$ cat config.mk
export PLATFORM = ihp-sg13g2
export DESIGN_NAME = bcd_conv_arbiter
export DESIGN_NICKNAME = d
export VERILOG_FILES = /design/src/rtl/bcd_conv_arbiter_pkg.sv /design/src/rtl/bcd2bin_core.sv /design/src/rtl/bcd_conv_arbiter.sv
export SDC_FILE = /design/constraint.sdc
export NUM_CORES = 1
export LEC_CHECK = 0
export BUFFER_PORTS_ARGS = -buffer_cell sg13g2_buf_2
export CORE_MARGIN = 20
export CORE_UTILIZATION = 40
export DETAILED_ROUTE_END_ITERATION = 7
export PLACE_DENSITY_LB_ADDON = 0.15
export SETUP_SLACK_MARGIN = 0.02
export SYNTH_ARGS = -nofsm -noshare
export SYNTH_HDL_FRONTEND = slang
export SYNTH_HIERARCHICAL = 1
export SYNTH_SLANG_ARGS = --single-unit
$ cat constraint.sdc
create_clock -name CLK -period 1.1 [get_ports CLK]
set_input_delay 0.33 -clock CLK [delete_from_list [all_inputs] [get_ports CLK]]
set_output_delay 0.33 -clock CLK [all_outputs]
set_load 0.02 [all_outputs]
$ cat src/rtl/bcd_conv_arbiter_pkg.sv
// Shared types and constants for the two-requester BCD-to-binary converter.
package bcd_conv_arbiter_pkg;

  localparam int unsigned DIGIT_W = 4;
  localparam int unsigned BIN_W   = 7;
  localparam int unsigned CNT_W   = 8;

  localparam logic [BIN_W-1:0] MAX_BIN = 7'd99;

  typedef enum logic [1:0] {
    IDLE = 2'd0,
    CONV = 2'd1,
    RESP = 2'd2
  } state_e;

  typedef struct packed {
    logic               id;
    logic [DIGIT_W-1:0] ten;
    logic [DIGIT_W-1:0] one;
  } operand_t;

endpackage

$ cat src/rtl/bcd2bin_core.sv
// Combinational two-digit BCD to binary conversion with digit range check.
module bcd2bin_core
  import bcd_conv_arbiter_pkg::*;
(
  input  logic [DIGIT_W-1:0] ONE,
  input  logic [DIGIT_W-1:0] TEN,
  output logic [BIN_W-1:0]   BIN,
  output logic               ERR
);

  logic [BIN_W-1:0] sum;

  always_comb begin
    sum = BIN_W'(TEN) * 7'd10 + BIN_W'(ONE);
    ERR = (ONE > 4'd9) || (TEN > 4'd9) || (sum > MAX_BIN);
    BIN = ERR ? '0 : sum;
  end

endmodule

$ cat src/rtl/bcd_conv_arbiter.sv
// Round-robin arbiter for two BCD operand requesters feeding one converter.
module bcd_conv_arbiter
  import bcd_conv_arbiter_pkg::*;
#(
  parameter logic [BIN_W-1:0] ERR_BIN = 7'd0
) (
  input  logic               CLK,
  input  logic               RST,
  input  logic               REQ0_VALID,
  input  logic [DIGIT_W-1:0] REQ0_ONE,
  input  logic [DIGIT_W-1:0] REQ0_TEN,
  output logic               REQ0_READY,
  input  logic               REQ1_VALID,
  input  logic [DIGIT_W-1:0] REQ1_ONE,
  input  logic [DIGIT_W-1:0] REQ1_TEN,
  output logic               REQ1_READY,
  output logic               RSP_VALID,
  output logic [BIN_W-1:0]   RSP_BIN,
  output logic               RSP_ERR,
  output logic               RSP_ID,
  input  logic               RSP_READY,
  output logic [CNT_W-1:0]   DONE_CNT
);

  state_e            state_q, state_d;
  operand_t          op_q, op_d;
  logic              last_q, last_d;
  logic [BIN_W-1:0]  bin_q, bin_d;
  logic              err_q, err_d;
  logic              id_q, id_d;
  logic [CNT_W-1:0]  cnt_q, cnt_d;
  logic              gnt, gnt_valid;
  logic              ready0_c, ready1_c;
  logic [BIN_W-1:0]  core_bin;
  logic              core_err;

  bcd2bin_core u_core (
    .ONE (op_q.one),
    .TEN (op_q.ten),
    .BIN (core_bin),
    .ERR (core_err)
  );

  // Under contention the requester not served last wins.
  always_comb begin
    if (REQ0_VALID && REQ1_VALID) gnt = ~last_q;
    else                          gnt = REQ1_VALID;
    gnt_valid = gnt ? REQ1_VALID : REQ0_VALID;
  end

  always_comb begin
    state_d  = state_q;
    op_d     = op_q;
    last_d   = last_q;
    bin_d    = bin_q;
    err_d    = err_q;
    id_d     = id_q;
    cnt_d    = cnt_q;
    ready0_c = 1'b0;
    ready1_c = 1'b0;
    case (state_q)
      IDLE: begin
        if (gnt_valid) begin
          ready0_c = ~gnt;
          ready1_c = gnt;
          op_d.id  = gnt;
          op_d.one = gnt ? REQ1_ONE : REQ0_ONE;
          op_d.ten = gnt ? REQ1_TEN : REQ0_TEN;
          last_d   = gnt;
          state_d  = CONV;
        end
      end
      CONV: begin
        bin_d   = core_err ? ERR_BIN : core_bin;
        err_d   = core_err;
        id_d    = op_q.id;
        state_d = RESP;
      end
      RESP: begin
        if (RSP_READY) begin
          cnt_d   = cnt_q + 8'd1;
          state_d = IDLE;
        end
      end
      default: state_d = IDLE;
    endcase
    // No handshake may be advertised while the register bank is being reset.
    if (RST) begin
      ready0_c = 1'b0;
      ready1_c = 1'b0;
    end
  end

  always_ff @(posedge CLK) begin
    if (RST) begin
      state_q <= IDLE;
      op_q    <= '0;
      last_q  <= 1'b1;
      bin_q   <= '0;
      err_q   <= 1'b0;
      id_q    <= 1'b0;
      cnt_q   <= '0;
    end else begin
      state_q <= state_d;
      op_q    <= op_d;
      last_q  <= last_d;
      bin_q   <= bin_d;
      err_q   <= err_d;
      id_q    <= id_d;
      cnt_q   <= cnt_d;
    end
  end

  assign REQ0_READY = ready0_c;
  assign REQ1_READY = ready1_c;
  assign RSP_VALID  = (state_q == RESP);
  assign RSP_BIN    = bin_q;
  assign RSP_ERR    = err_q;
  assign RSP_ID     = id_q;
  assign DONE_CNT   = cnt_q;

endmodule

==> flow_summary.yaml, run 1 <==
outcome:
  status: "complete, but fails checks"
  violations: "negative setup slack"
final_layout:
  drive_gt1_frac: 0.283
  final_nets: 352
  insertedDiodeCount: 0
  fin_area_um2: 4390
  syn2layout_area_growth_pct: 32.4
  fin_cells: 332
placement:
  placed_cell_area_um2: 4030
  place_ws_ns: -0.0374
  gp_congestion: 0.515
  dpl.cell_count: 308
  port_buffers: 40
  dp_hpwl_um: 4830
clock_network:
  numCtsBuffers: 9
  cts_tree: "built"
  cts_hold_buffers: 0
  cts-root-buf: "buf_4"
  clkTransAtPathRegs_ns: 0.04
  insertion_delay_ns: 0.22
  clockBufferDepth: 2
  cts_sinks: 29
  htree_levels: 3
sta:
  worstMarginPinSlew_ns: 0.176
  setup_viol: 1
  slew_violations: 0
  skew_ns: 0.00286
  finalCritPeriodShare: 1.01
  rsz0062_at_grt: "true"
  period_needed_ns: 1.11
  maxSlewHeadroom: 0.930
  setup_ws_ns: -0.00606
  fmax_ghz: 0.904
  holdWs_ns: 0.292
  hold_viol_final: 0
  drv_fanout: 0
flow_run:
  drv_cap: 0
power:
  powerDensity_nw_per_um2: 614
  vdd_drop_max_mv: 5.14
  power_mw: 2.70
  leakagePower_nw: 236
worst_setup_path:
  critPathKind: "reg2out"
  cp-end-kind: "output pin"
  start_kind: "register"
  worstRegToRegCells: 9
  cp_slowest_cell: "dfrbpq_2"
  crit_chain: "nor2_2 > and4_2 > buf_8"
  slowest_delay_ns: 0.20
  path_max_fanout: 5
  cp.arrival_ns: 0.78
  critPathRequiredTime_ns: 0.77
hold_path:
  holdPathStages: 2
  hp-class: "reg2reg"
synthesis:
  yosys_warnings: 4
  yosysSeqAreaShare: 0.428
  syn_inst: 219
  yosysTopAreaCell: "dfrbpq_1"
  ys_types: 34
  synth_seq_cells: 29
  synth_top_cell_area_share: 0.428
  ys_top_cells_by_area: "dfrbpq_1 43%, o21ai_1 7.7%, a21oi_1 6.6%, nand3b_1 6.1%, nor2_1 5.0%"
  avgSynthCellArea_um2: 15.1
  synth_area_um2: 3320
routing:
  num_vias: 1740
  wl_per_cell_um: 19.7
  postRouteAntennaNets: 0
  firstDrtPassIters: 4
  wl_um: 6540
  vias_per_cell: 5.24
  first_iter_violations: 90
  drcViolationCount: 0
floorplan:
  taps: 0
  core_area_um2: 7890
  dieArea_um2: 17200
  rows: 23
  initial_utilization: 0.421
  die_x_um: 131
  fp.dieH_um: 131
  ios: 41
global_route:
  grt_pass1_wl_um: 10200
  grt_max_degree: 9
  grt_usage: 0.0523
  globalRouteOverflowTotal: 0
  antenna_found_initial: 0
  grt_pass1_vias: 1821
==> layout by cell type (no fill, tap or decap) <==
cell type	instances
buf_1	30
nand2b_2	1
or2_1	3
nand4_1	2
nor2b_2	2
inv_1	7
tiehi	29
buf_4	13
a21o_1	1
and2_1	2
dfrbpq_1	21
or2_2	1
nor2b_1	4
inv_2	1
nor4_1	2
xnor2_1	11
o21ai_1	28
mux2_1	1
nand3b_1	16
xor2_1	2
and4_2	1
a22oi_1	5
nor2_1	22
nor2_2	2
nand2b_1	4
and3_1	3
nand2_1	17
a21oi_1	21
nor3_1	4
buf_8	6
buf_2	47
nor4_2	2
dfrbpq_2	8
nand2_2	5
a21oi_2	5
nand3_1	3
==> worst max-delay path: cells and delay by family (launching register included) <==
kind	cells	cell delay (ns)
flip-flops	1	0.20
buffers and inverters	1	0.08
AND/OR/NAND/NOR	2	0.27
==> what timing repair did <==
item                       4_1_cts  5_1_grt
gates cloned                     0        0
pin swaps                        5       13
gates resized for setup         13       16
setup endpoints to repair        9       10
setup buffers                    4        8
==> stage by stage <==
step / setup TNS (ns) / utilization
after floorplan: 0 / -
after global placement: -0.0488 / 0.511
after detailed placement: -0.0714 / 0.511
after CTS: -0.0338 / 0.540
after global routing: -0.329 / 0.557
final: -0.00606 / 0.557
==> layout make-up <==
type	instances	area, µm²
clock buffers	9	131
fillers	482	3490
tie cells	29	210
repair buffers	87	844
inverters	5	29.0
multi-input cells	170	1730
clock inverters	3	16.3
flip-flops and latches	29	1440
==> cell usage after synthesis <==
library cell and n:
nand4_1 2, nor4_2 1, nand3_1 3, nand2_2 1, and4_1 1, a22oi_1 5, buf_2 2, nor2_1 23
or2_1 3, a21oi_2 2, inv_2 1, a21o_1 1, buf_1 6, nor2b_1 4, xor2_1 2, nor3_1 4
tiehi 1, xnor2_1 11, nor4_1 3, and3_1 3, inv_1 4, nand2b_1 5, a21oi_1 24, dfrbpq_1 29
nor2b_2 2, nand2_1 21, buf_4 2, o21ai_1 28, or2_2 1, mux2_1 1, buf_8 4, nand3b_1 16
nor2_2 1, and2_1 2
==> state kept, by name, indices dropped and copies added (netlist names) <==
signal and count:
RSP_ID 1, RSP_ERR 1, op_q 9, RSP_BIN 7, last_q 1, DONE_CNT 8
state_q 2
==> worst paths after layout <==
path,start,end,slack (ns)
setup / recovery,state_q[0],REQ0_READY,-0.006
hold / removal,RSP_BIN[4],RSP_BIN[4],0.29
setup reg to reg,op_q[2],RSP_BIN[5],0.01
hold reg to reg,RSP_BIN[4],RSP_BIN[4],0.29
==> cell families after synthesis <==
family | count (synthesis) | share of synthesized area
xor gates and xnor gates | 13 | 0.0569
AOI/OAI and AO/OA | 60 | 0.171
other | 1 | 0.00219
buffers and inverters | 19 | 0.0646
and+or+nand+nor | 96 | 0.271
DFF | 29 | 0.428
muxes | 1 | 0.00547
==> power breakdown <==
| part | internal (mW) | switching, mW |
|---|---|---|
| Clock | 0.307 | 0.260 |
| Sequential | 1.52 | 0.0428 |
| Combinational | 0.277 | 0.290 |
==> metal layers <==
| metal | wire [µm] | track usage | share of wire | vias to the layer above |
|---|---|---|---|---|
| Metal5 | 0 | 0 | 0 | - |
| Metal4 | 134 | 0 | 0.021 | 0 |
| Metal3 | 2740 | 0.0837 | 0.42 | 28 |
| Metal2 | 3660 | 0.132 | 0.56 | 738 |
| Metal1 | - | - | - | 974 |
(Power assumes the default switching activity.)
==> run 2, diff against run 1 <==
Settings changed: ABC_AREA set to 1.
==> flow_summary.yaml, run 2 <==
routing:
  routed-wl-metal3_um: 2330
  wl_metal2_um: 3370
  num_vias: 1470
  wl_metal4_um: 25
  drcViolationCount: 0
  first_iter_violations: 52
  wl_um: 5730
  wl_per_cell_um: 19.3
  firstDrtPassIters: 4
  vias_per_cell: 4.95
  postRouteAntennaNets: 0
placement:
  gp_congestion: 0.507
  place_ws_ns: -0.0496
  dpl.cell_count: 270
  dp_hpwl_um: 4520
  port_buffers: 40
sta:
  worstMarginPinSlew_ns: 0.208
  skew_ns: 0.00221
  fmax_ghz: 0.899
  period_needed_ns: 1.11
  slew_violations: 0
  finalCritPeriodShare: 1.01
  maxSlewHeadroom: 0.917
  holdWs_ns: 0.298
  setup_viol: 2
  hold_viol_final: 0
  setup_ws_ns: -0.0125
  rsz0062_at_grt: "true"
  drv_fanout: 0
clock_network:
  htree_levels: 3
  cts-root-buf: "buf_4"
  cts_tree: "built"
  clockBufferDepth: 2
  cts_sinks: 29
  cts_hold_buffers: 0
  insertion_delay_ns: 0.22
  clkTransAtPathRegs_ns: 0.04
  numCtsBuffers: 9
global_route:
  grt_pass1_vias: 1510
  grt_pass1_wl_um: 9110
  grt_usage: 0.0536
  globalRouteOverflowTotal: 0
  antenna_found_initial: 0
  grt_max_degree: 9
power:
  powerDensity_nw_per_um2: 670
  switchingPower_mw: 0.531
  clkPwrFrac: 0.220
  seqPwrFrac: 0.616
  power_mw: 2.54
  p_int_mw: 2.01
  sw_frac_of_total: 0.209
  combPwrFrac: 0.164
  vdd_drop_max_mv: 6.01
  leakagePower_nw: 189
synthesis:
  syn_inst: 190
  ys_top_cells_by_area: "dfrbpq_1 50%, nor2_1 7.0%, nand2_1 6.4%, a21oi_1 5.8%, inv_1 4.2%"
  synthSimpleGateAreaFrac: 0.252
  synth.mux.area_fraction: 0
  synth_common_cells: "29 x dfrbpq_1, 27 x nor2_1, 25 x nand2_1"
  synth_seq_cells: 29
  yosysMostFrequentCell: "dfrbpq_1"
  ys.flop_type: "dfrbpq_1"
  synth_area_um2: 2820
  synth_comb_area_leader: "simple AND/OR/NAND/NOR gates"
  ys_types: 26
  yosysTopAreaCell: "dfrbpq_1"
  avgSynthCellArea_um2: 14.8
  synth_top_cell_area_share: 0.504
  synth_xor_area_frac: 0.0206
  synth_compound_area_frac: 0.145
  yosys_warnings: 4
  yosysSeqAreaShare: 0.504
worst_setup_path:
  path_max_fanout: 4
  cp.arrival_ns: 0.78
  cp-end-kind: "output pin"
  critPathRequiredTime_ns: 0.77
  critPathKind: "reg2out"
  start_kind: "register"
floorplan:
  core_area_um2: 6630
  rows: 21
  taps: 0
  dieArea_um2: 15400
  ios: 41
  fp.dieH_um: 124
  die_x_um: 124
  initial_utilization: 0.425
final_layout:
  fillCellCount: 405
  drive_gt1_frac: 0.290
  syn2layout_area_growth_pct: 34.6
  final_nets: 317
  regMostFlops: "op_q"
  largest_reg_flops: 9
  insertedDiodeCount: 0
  fin_cells: 297
  final_cell_mix: "45 x buf_2, 29 x tiehi, 27 x buf_1, 24 x inv_1, 24 x nor2_1"
  final_common_cell: "buf_2"
outcome:
  status: "complete, but fails checks"
  violations: "negative setup slack"
hold_path:
  hp-class: "reg2reg"
flow_run:
  drv_cap: 0
## run 2: cells by family after synthesis
group,Yosys count
compound gates,39
xor+xnor,4
buf+inv,31
flops,29
other cells,1
simple gates,86
## run 2: power groups by stage
stage          Sequential (mW)  Combinational [mW]  Clock, mW
2_1_floorplan             1.58               0.237          0
3_5_place_dp              1.57               0.367          0
3_3_place_gp              1.57               0.361          0
4_1_cts                   1.56               0.379      0.576
5_1_grt                   1.57               0.470      0.620
6_report                  1.57               0.417      0.560
## run 2: through the flow
step                      utilization  TNS, ns  instance area (µm²)
final                           0.572  -0.0132                 3790
after global placement          0.525        0                 3480
after global routing            0.572   -0.222                 3790
after floorplan                     -  -0.0241                 3030
after detailed placement        0.525  -0.0698                 3480
after CTS                       0.554  -0.0399                 3670
## run 2: critical path, stage by stage (launching register included)
cell and delay [ns]:
dfrbpq_2 0.20, nor2_2 0.09, nand2_2 0.08, nor3_2 0.09, buf_2 0.12
## run 2: final cells by class
type / instances / area, µm² / area share
tie: 29 / 210 / 0.0555
clock inverter: 3 / 16.3 / 0.00430
timing repair buffer: 73 / 628 / 0.165
multi-input combinational: 129 / 1230 / 0.323
inverter: 25 / 147 / 0.0387
sequential: 29 / 1440 / 0.378
clock buffer: 9 / 131 / 0.0344
## run 2: repair_timing
action / CTS / global route
gates resized for setup: 5 / 13
gates cloned: 0 / 0
setup buffers: 4 / 11
pin swaps: 2 / 13
endpoints found under the setup margin: 3 / 15
## run 2: per-layer routing
| layer | share of wire | GRT usage | vias up |
|---|---|---|---|
| Metal1 | - | - | 836 |
| Metal2 | 0.59 | 0.144 | 622 |
| Metal5 | 0 | 0 | - |
| Metal3 | 0.41 | 0.0784 | 12 |
| Metal4 | 0.0044 | 0 | 0 |
## run 2: final timing paths
check | slack (ns) | to | cells past startpoint | start
hold / removal | 0.30 | RSP_ID | 2 | op_q[8]
setup reg to reg | 0.06 | RSP_BIN[5] | 7 | op_q[7]
setup / recovery | -0.01 | REQ0_READY | 4 | state_q[1]
hold reg to reg | 0.30 | RSP_ID | 2 | op_q[8]
==> run 3, diff against run 2 <==
Settings changed: PLACE_DENSITY set to 0.68, PLACE_DENSITY_LB_ADDON 0.15 to not set.
==> flow_summary.yaml, run 3 (synthesis gave the netlist of run 2 again) <==
routing:
  num_vias: 1441
  postRouteAntennaNets: 0
  drcViolationCount: 0
  wl_um: 5490
  vias_per_cell: 4.92
  firstDrtPassIters: 4
  first_iter_violations: 62
  wl_per_cell_um: 18.7
floorplan:
  initial_utilization: 0.425
  ios: 41
  taps: 0
  fp.dieH_um: 124
  dieArea_um2: 15400
  core_area_um2: 6630
  die_x_um: 124
  rows: 21
placement:
  placed_cell_area_um2: 3460
  gp_congestion: 0.527
  dp_hpwl_um: 4240
  dpl.cell_count: 268
  port_buffers: 40
sta:
  slew_violations: 0
  fmax_ghz: 0.913
  finalCritPeriodShare: 0.996
  skew_ns: 0.00239
  drv_fanout: 0
  worstMarginPinSlew_ns: 0.197
  hold_viol_final: 0
  period_needed_ns: 1.10
  setup_viol: 0
  rsz0062_at_grt: "true"
  maxSlewHeadroom: 0.921
final_layout:
  regMostFlops: "op_q"
  drive_gt1_frac: 0.307
  final_nets: 313
  syn2layout_area_growth_pct: 34.4
  multi_input_area_um2: 1240
  final_common_cell: "buf_2"
  fin_cells: 293
  fin_area_um2: 3790
  insertedDiodeCount: 0
  largest_reg_flops: 9
  seqCellArea_um2: 1440
  fillCellCount: 393
  final_cell_mix: "45 x buf_2, 29 x tiehi, 25 x inv_1, 22 x nor2_1, 22 x buf_1"
worst_setup_path:
  path_max_fanout: 3
  crit_chain: "nor2_2 > nand2_2 > nor3_2 > buf_2"
  cp_top_family: "simple AND/OR/NAND/NOR gates"
  slowest_delay_ns: 0.19
  worst-path-buf-inv: 1
  cp.arrival_ns: 0.77
  critPathKind: "reg2out"
  cp-end-kind: "output pin"
  start_kind: "register"
  critPathRequiredTime_ns: 0.77
  cp_slowest_cell: "dfrbpq_2"
power:
  p_int_mw: 2.01
  seqPwrFrac: 0.621
  clkPwrFrac: 0.219
  powerDensity_nw_per_um2: 666
  combPwrFrac: 0.160
  sw_frac_of_total: 0.205
  switchingPower_mw: 0.517
  vdd_drop_max_mv: 4.32
  leakagePower_nw: 192
outcome:
  status: "finished clean"
global_route:
  grt_max_degree: 9
  grt_pass1_wl_um: 8710
  grt_usage: 0.0504
  antenna_found_initial: 0
  grt_pass1_vias: 1501
  globalRouteOverflowTotal: 0
clock_network:
  cts-root-buf: "buf_4"
  cts_hold_buffers: 0
  htree_levels: 3
  clkTransAtPathRegs_ns: 0.04
  cts_sinks: 29
  cts_tree: "built"
  clockBufferDepth: 2
  insertion_delay_ns: 0.21
  numCtsBuffers: 9
hold_path:
  hp-class: "reg2reg"
flow_run:
  drv_cap: 0
-- run 3: cell count changes in the layout (fill, tap and decap cells not counted), sizes merged --
| cell | previous run | this run |
|---|---|---|
| buf | 82 | 78 |
-- run 3: worst min-delay path, delay by kind of cell, from the launching register on --
family,cells,cell delay (ns)
buffers and inverters,1,0.03
flip-flops,1,0.18
AO/OA/AOI/OAI,1,0.06
-- run 3: cell type report --
type | instances | share of cell area
inverters | 25 | 0.0383
tie cells | 29 | 0.0555
clock buffers | 9 | 0.0345
clock inverters | 3 | 0.00431
flip-flops and latches | 29 | 0.379
multi-input cells | 129 | 0.326
repair buffers | 69 | 0.162
-- run 3: final timing paths --
check        startpoint         end  slack, ns  cells after the start
max          state_q[1]  REQ0_READY      0.004                      4
min             op_q[8]      RSP_ID       0.30                      2
min reg2reg     op_q[8]      RSP_ID       0.30                      2
max reg2reg     op_q[5]  RSP_BIN[6]       0.05                      6
-- run 3: through the flow --
| stage | TNS (ns) | power [mW] | utilization | setup WS (ns) | hold WS, ns |
|---|---|---|---|---|---|
| after floorplan | -0.0241 | 1.81 | - | -0.0150 | 0.266 |
| after global placement | 0 | 1.92 | 0.522 | 0.0300 | 0.283 |
| after detailed placement | 0 | 1.93 | 0.522 | 0.0152 | 0.285 |
| after CTS | 0 | 2.51 | 0.555 | 0.0178 | 0.289 |
| after global routing | -0.108 | 2.64 | 0.572 | -0.0385 | 0.290 |
| final | 0 | 2.52 | 0.572 | 0.00433 | 0.303 |
-- run 3: per-layer routing --
metal | track usage | routed length (µm) | vias to the layer above
Metal4 | 0 | 38 | 0
Metal5 | 0 | 0 | -
Metal1 | - | - | 828
Metal3 | 0.0779 | 2340 | 9
Metal2 | 0.130 | 3110 | 604
-- run 3: what timing repair did --
item | in CTS | in global routing
pin swaps | 4 | 16
resized for setup | 6 | 20
setup buffers | 7 | 8
setup endpoints to repair | 3 | 20
-- run 3: power by group through the flow --
| stage | Combinational, mW | Clock [mW] | Sequential [mW] |
|---|---|---|---|
| CTS | 0.371 | 0.574 | 1.56 |
| finish | 0.403 | 0.554 | 1.57 |
| global route | 0.454 | 0.618 | 1.57 |
| global placement | 0.352 | 0 | 1.57 |
| floorplan | 0.237 | 0 | 1.58 |
| detailed placement | 0.355 | 0 | 1.57 |
